===== src/rtl/fp_mult_pipe.sv =====
// rtl/fp_mult_pipe.sv - three-stage pipelined floating-point multiplier with RNE rounding
module fp_mult_pipe #(
    parameter int EXP_W = 5,
    parameter int MAN_W = 10
) (
    input  logic                   clk,
    input  logic                   rst_n,
    input  logic                   in_valid,
    output logic                   in_ready,
    input  logic [EXP_W+MAN_W:0]   a,
    input  logic [EXP_W+MAN_W:0]   b,
    output logic                   out_valid,
    input  logic                   out_ready,
    output logic [EXP_W+MAN_W:0]   prod,
    output logic                   flag_ovf,
    output logic                   flag_unf,
    output logic                   flag_inx,
    output logic                   flag_inv
);
    localparam int W    = 1 + EXP_W + MAN_W;
    localparam int PW   = 2 * (MAN_W + 1);
    localparam int EW   = EXP_W + 3;
    localparam int BIAS = (1 << (EXP_W - 1)) - 1;
    localparam logic [EXP_W-1:0]        EXP_MAX = '1;
    localparam logic signed [EW-1:0]    EXP_INF = EW'((1 << EXP_W) - 1);

    logic advance;
    assign advance  = out_ready || !out_valid;
    assign in_ready = advance;

    // S1: classify operands and restore the implicit leading bit
    logic a_nan, a_inf, a_zero, b_nan, b_inf, b_zero;
    always_comb begin
        a_nan  = (a[W-2:MAN_W] == EXP_MAX) && (a[MAN_W-1:0] != '0);
        a_inf  = (a[W-2:MAN_W] == EXP_MAX) && (a[MAN_W-1:0] == '0);
        a_zero = (a[W-2:MAN_W] == '0) && (a[MAN_W-1:0] == '0);
        b_nan  = (b[W-2:MAN_W] == EXP_MAX) && (b[MAN_W-1:0] != '0);
        b_inf  = (b[W-2:MAN_W] == EXP_MAX) && (b[MAN_W-1:0] == '0);
        b_zero = (b[W-2:MAN_W] == '0) && (b[MAN_W-1:0] == '0);
    end

    logic             s1_valid, s1_sign, s1_inv, s1_inf, s1_zero;
    logic [EXP_W-1:0] s1_ea, s1_eb;
    logic [MAN_W:0]   s1_ma, s1_mb;

    always_ff @(posedge clk or negedge rst_n) begin
        if (!rst_n) begin
            s1_valid <= 1'b0;
            s1_sign  <= 1'b0;
            s1_inv   <= 1'b0;
            s1_inf   <= 1'b0;
            s1_zero  <= 1'b0;
            s1_ea    <= '0;
            s1_eb    <= '0;
            s1_ma    <= '0;
            s1_mb    <= '0;
        end else if (advance) begin
            s1_valid <= in_valid;
            s1_sign  <= a[W-1] ^ b[W-1];
            s1_inv   <= a_nan | b_nan | (a_inf & b_zero) | (a_zero & b_inf);
            s1_inf   <= a_inf | b_inf;
            s1_zero  <= a_zero | b_zero;
            s1_ea    <= (a[W-2:MAN_W] == '0) ? EXP_W'(1) : a[W-2:MAN_W];
            s1_eb    <= (b[W-2:MAN_W] == '0) ? EXP_W'(1) : b[W-2:MAN_W];
            s1_ma    <= {a[W-2:MAN_W] != '0, a[MAN_W-1:0]};
            s1_mb    <= {b[W-2:MAN_W] != '0, b[MAN_W-1:0]};
        end
    end

    // S2: the exponent is biased for a binary point just below the product MSB
    logic                 s2_valid, s2_sign, s2_inv, s2_inf, s2_zero;
    logic signed [EW-1:0] s2_e;
    logic [PW-1:0]        s2_p;

    always_ff @(posedge clk or negedge rst_n) begin
        if (!rst_n) begin
            s2_valid <= 1'b0;
            s2_sign  <= 1'b0;
            s2_inv   <= 1'b0;
            s2_inf   <= 1'b0;
            s2_zero  <= 1'b0;
            s2_e     <= '0;
            s2_p     <= '0;
        end else if (advance) begin
            s2_valid <= s1_valid;
            s2_sign  <= s1_sign;
            s2_inv   <= s1_inv;
            s2_inf   <= s1_inf;
            s2_zero  <= s1_zero;
            s2_e     <= EW'(s1_ea) + EW'(s1_eb) - EW'(BIAS - 1);
            s2_p     <= PW'(s1_ma) * PW'(s1_mb);
        end
    end

    // S3: normalise (left shift bounded by exponent 1, or right shift into sticky)
    int                   lz, ls, rs;
    logic [2*PW-1:0]      rsh;
    logic [PW-1:0]        pn;
    logic signed [EW-1:0] en, exp_r;
    logic [MAN_W:0]       mant;
    logic [MAN_W+1:0]     mant_r;
    logic [MAN_W-1:0]     frac;
    logic                 guard, rnd, sticky, sticky_rs, rup, inexact, ovf;
    logic [W-1:0]         prod_n;
    logic [3:0]           flags_n;

    always_comb begin
        lz = PW;
        for (int i = 0; i < PW; i++) begin
            if (s2_p[i]) lz = PW - 1 - i;
        end
        ls        = 0;
        rs        = 0;
        rsh       = '0;
        sticky_rs = 1'b0;
        if (s2_e < EW'(1)) begin
            rs = 1 - int'(s2_e);
            if (rs > PW) rs = PW;
            rsh       = {s2_p, {PW{1'b0}}} >> rs;
            pn        = rsh[2*PW-1:PW];
            sticky_rs = |rsh[PW-1:0];
            en        = EW'(1);
        end else begin
            ls = int'(s2_e) - 1;
            if (lz < ls) ls = lz;
            pn = s2_p << ls;
            en = s2_e - EW'(ls);
        end

        mant    = pn[PW-1:PW-1-MAN_W];
        guard   = pn[PW-2-MAN_W];
        rnd     = pn[PW-3-MAN_W];
        sticky  = (|pn[PW-4-MAN_W:0]) | sticky_rs;
        rup     = guard & (rnd | sticky | mant[0]);
        inexact = guard | rnd | sticky;
        mant_r  = {1'b0, mant} + (MAN_W+2)'(rup);

        // A subnormal that rounds into the hidden-bit position becomes exponent 1
        if (mant_r[MAN_W+1]) begin
            exp_r = en + EW'(1);
            frac  = mant_r[MAN_W:1];
        end else begin
            exp_r = mant_r[MAN_W] ? en : '0;
            frac  = mant_r[MAN_W-1:0];
        end
        ovf = (exp_r >= EXP_INF);

        flags_n = 4'b0000;
        if (s2_inv) begin
            prod_n     = {1'b0, EXP_MAX, 1'b1, {(MAN_W-1){1'b0}}};
            flags_n[0] = 1'b1;
        end else if (s2_inf) begin
            prod_n = {s2_sign, EXP_MAX, {MAN_W{1'b0}}};
        end else if (s2_zero) begin
            prod_n = {s2_sign, {(W-1){1'b0}}};
        end else if (ovf) begin
            prod_n  = {s2_sign, EXP_MAX, {MAN_W{1'b0}}};
            flags_n = 4'b1010;
        end else begin
            prod_n  = {s2_sign, exp_r[EXP_W-1:0], frac};
            flags_n = {1'b0, inexact && (exp_r == '0), inexact, 1'b0};
        end
    end

    always_ff @(posedge clk or negedge rst_n) begin
        if (!rst_n) begin
            out_valid <= 1'b0;
            prod      <= '0;
            flag_ovf  <= 1'b0;
            flag_unf  <= 1'b0;
            flag_inx  <= 1'b0;
            flag_inv  <= 1'b0;
        end else if (advance) begin
            out_valid <= s2_valid;
            if (s2_valid) begin
                prod     <= prod_n;
                flag_ovf <= flags_n[3];
                flag_unf <= flags_n[2];
                flag_inx <= flags_n[1];
                flag_inv <= flags_n[0];
            end
        end
    end
endmodule


===== config.mk =====
export PLATFORM = asap7
export DESIGN_NAME = fp_mult_pipe
export DESIGN_NICKNAME = d
export VERILOG_FILES = /design/src/rtl/fp_mult_pipe.sv
export SDC_FILE = /design/constraint.sdc
export NUM_CORES = 1
export LEC_CHECK = 0
export BUFFER_PORTS_ARGS = -buffer_cell BUFx2_ASAP7_75t_R
export CORE_MARGIN = 1.5
export CORE_UTILIZATION = 60
export CORNER = WC
export CTS_BUF_LIST = BUFx8_ASAP7_75t_R
export DETAILED_ROUTE_END_ITERATION = 12
export MAX_ROUTING_LAYER = M5
export PLACE_DENSITY = 0.8
export SLEW_MARGIN = 20
export SYNTH_ARGS = -nofsm -noshare
export SYNTH_HDL_FRONTEND = slang
export SYNTH_SLANG_ARGS = --single-unit

===== constraint.sdc =====
# times in ps, capacitances in fF
create_clock -name clk -period 3860 [get_ports clk]
set_input_delay 193 -clock clk [delete_from_list [all_inputs] [get_ports clk]]
set_output_delay 193 -clock clk [all_outputs]
set_load 0.5 [all_outputs]

After elaboration in Yosys (flattened, before gate mapping)
Index checks and enable logic that the tools add are counted.
W data, S select, Z words.
- word-level logic and storage cells: 116
- output and inout port bits: 22
- input port bits: 36
- register bits after elaboration: 92
- multipliers: 1
- $add $sub $neg: 7
- equal/unequal tests: 2
- reductions and logical operators: 21
- shift operators: 2
- bitwise operators: 14
- order comparisons: 4
- muxes and demuxes: 43
- operators with widths (kind ; count):
    $mux W32 ; 25
    $mux W15 ; 3
    $shr A44 B32 Y44 ; 1
    $lt A32 B8 Y1 ; 1
    $shl A22 B32 Y22 ; 1
    $mux W8 ; 3
    $mul A11 B11 Y22 ; 1
    $mux W22 ; 1
    $reduce_or A22 Y1 ; 1
    $logic_not A10 Y1 ; 2
    $reduce_bool A10 Y1 ; 2
    $mux W16 ; 1
    $add A11 B1 Y12 ; 1
    $mux W4 ; 3
    $eq A5 B5 Y1 const B ; 2
    $logic_not A5 Y1 ; 2
    $mux W10 ; 1
    $mux W5 ; 2
    $or A1 B1 Y1 ; 10
    $reduce_bool A5 Y1 ; 2
    $reduce_or A9 Y1 ; 1
    $add A8 B2 Y8 const B ; 1
    $ge A8 B6 Y1 const B ; 1
    $gt A8 B6 Y1 const B ; 1
    other kinds (16) ; 25

Logic depth before layout (Yosys ltp)
- word-level depth: 41
- mapped depth: 35
- depth with buffers taken out: 34

Worst setup path before layout
No wires, ideal clock.
- kind: register -> register
- start: register s1_ma[1]
- end: register s2_p[21]
- slack: 2241.1 ps
- cell stages (with the launch flop): 35
- library setup time: 38.4 ps
- required time: 3821.6 ps
- path buffers: 2
- data arrival time: 1580.5 ps
- path through: DFFASRHQNx1 > BUFx2 > BUFx2 > NOR2x1 > FAx1 > NOR2x1 > FAx1 > XOR2x2 > FAx1 > MAJx2 > MAJx2 > MAJx2 > MAJx2 > INVx1 > FAx1 > INVx1 > FAx1 > INVx1 > FAx1 > INVx1 > FAx1 > OA21x2 > OA21x2 > OA22x2 > OA21x2 > OA21x2 > OR3x1 > OA21x2 > AO21x1 > OR2x2 > AO221x1 > MAJx2 > MAJx2 > AND4x1 > AOI21x1
- longest elaborated chain between the ends: 1
- ends and longest elaborated chain (element ; RTL line ; text):
    from (decl) ; 44 ; logic [MAN_W:0] s1_ma, s1_mb;
    from (signal assigned) ; 65 ; s1_ma <= {a[W-2:MAN_W] != '0, a[MAN_W-1:0]};
    $mul A11 B11 Y22 ; 91 ; s2_p <= PW'(s1_ma) * PW'(s1_mb);
    to (signal assigned) ; 91 ;
    to (decl) ; 73 ; logic [PW-1:0] s2_p;
Every way passes these cells.
A chain may end at the register's enable or synchronous reset.

Final worst setup path
- start: register s1_mb[4]
- end: register s2_p[21]
- longest elaborated chain between the ends: 1
- ends and longest elaborated chain (element ; RTL line ; text):
    from (decl) ; 44 ;
    from (signal assigned) ; 66 ; s1_mb <= {b[W-2:MAN_W] != '0, b[MAN_W-1:0]};
    $mul A11 B11 Y22 ; 91 ;
Every way passes these cells.

==> flow_summary.json <==
{
  "grt_max_degree": 59,
  "reg2reg_from": "s1_mb[4]",
  "clockBufferDepth": 2,
  "fin_ws_ps": 2116,
  "cap_viol_max_count": 0,
  "status": "finished clean",
  "r2r-end": "s2_p[21]",
  "ff_latch_area_sq_um": 34.9,
  "synthAdderAreaFrac": 0.108,
  "pre_cts_slack_ps": 2108,
  "m4_length_microns": 422,
  "remaining_drc_errors": 0,
  "synthesis.area_sq_um": 189,
  "fin_area_sq_um": 196,
  "m3WireLength_microns": 2090,
  "gp_congestion": 0.716,
  "slew_violations": 0,
  "min_from": "prod[11]",
  "path_max_fanout": 13,
  "syn_avg_cell_area_sq_um": 0.120,
  "placed_area_sq_um": 193,
  "vias": 14200,
  "hold_path_end": "prod[11]",
  "cp_data_arrival_time_ps": 1793,
  "holdWs_ps": 84.2,
  "synth-compound-area-share": 0.274,
  "grt_setup_unrepaired": "false",
  "seq_area_frac_synth": 0.185,
  "wl_m2_microns": 1350,
  "grt_pass1_wl_microns": 6300,
  "async_flop_share": 1.00,
  "wire_per_inst_microns": 2.25,
  "hold_path.class": "flop to flop",
  "synth_top_area_share": 0.185,
  "drive_gt1_frac": 0.300,
  "worstSetupStartpointType": "flop",
  "cts_tree": "built",
  "grt_pass1_vias": 12700,
  "start_util": 0.607,
  "die_w_microns": 20.7,
  "rows": 65,
  "period_needed_ps": 1744,
  "synth_cells": 1565,
  "io_pins": 58,
  "synth_most_common_cell": "INVx1",
  "overflow": 0,
  "yosysWarnings": 1,
  "drt_pass1_iterations": 4,
  "synth-simple-area-share": 0.259,
  "nets": 1749,
  "finalSetupViolations": 0,
  "io_buffers": 57,
  "drt-total-wl_microns": 3960,
  "finalHoldViolations": 0,
  "worstMarginPinSlew_ps": 247,
  "dieArea_sq_um": 430,
  "period_share": 0.452,
  "n_antenna_cell": 0,
  "drtIter0Drc": 412,
  "max_slew_margin": 0.229,
  "areaGrowthSynthToFinish_pct": 4.15,
  "track_usage": 0.142,
  "required_ps": 3909,
  "worstRegToRegCells": 32,
  "synth_comb_area_leader": "compound AO/OA/AOI/OAI gates",
  "synth_area_leaders": "DFFASRHQNx1 (18%), FAx1 (9.3%), NOR2x1 (8.0%), XNOR2x2 (6.2%), AO21x1 (5.1%)",
  "crit_top_cell": "FAx1",
  "place_hpwl_microns": 3150,
  "viasPerCell": 8.06,
  "multi_input_area_sq_um": 136,
  "die_y_microns": 20.7,
  "fmax_mhz": 573,
  "synthFlopType": "DFFASRHQNx1",
  "ys_seq_elements": 92,
  "holdPathStages": 1,
  "postCtsSetupRepairBufs": 0,
  "core_area_sq_um": 311,
  "cts_sinks": 92,
  "post_cts_resized": 0,
  "cts_hold_buffers": 0,
  "critical_path.slowest_cell": "DFFASRHQNx1",
  "cts.htree.levels": 3,
  "numCtsBuffers": 9,
  "yosysUniqueCellTypes": 46,
  "worst-setup-path-type": "flop to flop",
  "root_buffer": "BUFx8",
  "slowest_delay_ps": 179,
  "clk_latency_ps": 83,
  "end_kind": "flop",
  "rrSetupSlack_ps": 2116,
  "clock_skew_ps": 7.83,
  "fin_tns_setup_ps": 0,
  "antenna_left": 0,
  "ys_top_cells_by_count": "INVx1 (198), NOR2x1 (173), AO21x1 (109)",
  "yosysTopAreaCell": "DFFASRHQNx1",
  "path_clk_slew_ps": 31,
  "synthXorXnorAreaFrac": 0.0808,
  "fillers": 1632
}
## layout make-up
| cell class | count | area share |
|---|---|---|
| clock buffers | 9 | 0.00802 |
| repair buffers | 74 | 0.0297 |
| well taps | 130 | 0.0193 |
| clock inverters | 7 | 0.00668 |
| flip-flops and latches | 92 | 0.178 |
| tie cells | 92 | 0.0205 |
| inverters | 202 | 0.0456 |
| multi-input cells | 1156 | 0.693 |
## registers in the layout, summed over array words and instances, names as in the netlist
register and cells:
prod 16, s2_zero 1, s1_ma 11, s2_p 22, s2_inf 1, flag_inx 1
s1_zero 1, s1_mb 11, flag_ovf 1, s1_valid 1, s2_e 7, s1_sign 1
s2_valid 1, out_valid 1, s1_eb 5, s1_inv 1, s1_inf 1, s2_inv 1
s1_ea 5, s2_sign 1, flag_unf 1, flag_inv 1
## worst max path at each step
stage	end	depth (start not counted)	start	slack, ps
after global routing	s2_p[21]	32	s1_mb[4]	2034
after CTS	s2_p[21]	32	s1_ma[1]	2103
after detailed placement	s2_p[21]	32	s1_ma[1]	2108
after floorplan	s2_p[21]	34	s1_ma[1]	2241
after global placement	s2_p[21]	32	s1_ma[1]	2141
final	s2_p[21]	32	s1_mb[4]	2116
## placed cells by master (no fill, tap or decap), types with 31 or more instances in the layout
master         n
OR4x1         31
BUFx2         67
TIEHIx1       92
OA21x2        80
AND3x1        33
NOR2x1       173
AO21x1       109
OR2x2         48
XNOR2x2       73
AND2x2        66
INVx1        197
NAND2x1       77
DFFASRHQNx1   92
OR3x1         49
FAx1          86
OA211x2       33
## worst max-delay path, delay by kind of cell (launching register included)
kind	cells	cell delay (ps)
adders and majority gates	13	788
xor gates and xnor gates	1	67
AOI/OAI and AO/OA	9	356
and+or+nand+nor	5	215
DFF	1	179
buffers and inverters	4	101
## stage by stage
| step | utilization | instances |
|---|---|---|
| floorplan | - | 1656 |
| CTS | 0.630 | 1758 |
| detailed placement | 0.620 | 1742 |
| finish | 0.632 | 1762 |
| global route | 0.632 | 1762 |
| global placement | 0.620 | 1742 |
## per-layer routing
metal,track usage,part of all wire,up-vias
M1,-,-,5193
M2,0.248,0.34,7908
M3,0.238,0.53,1002
M4,0.0204,0.11,100
M5,0.0204,0.026,0
M6,-,0,0
M7,-,0,-
## cells by family (layout without fill, tap and decap cells)
| family | after synthesis | after routing |
|---|---|---|
| AOI/OAI and AO/OA | 420 | 420 |
| DFF | 92 | 92 |
| buffers and inverters | 316 | 292 |
| and+or+nand+nor | 534 | 534 |
| other | 1 | 92 |
| xor gates and xnor gates | 95 | 95 |
| adders and majority gates | 107 | 107 |
Power is left out: the tool's default activity adds up to more than one toggle a clock period on the data nets, which glitch-free logic cannot reach.
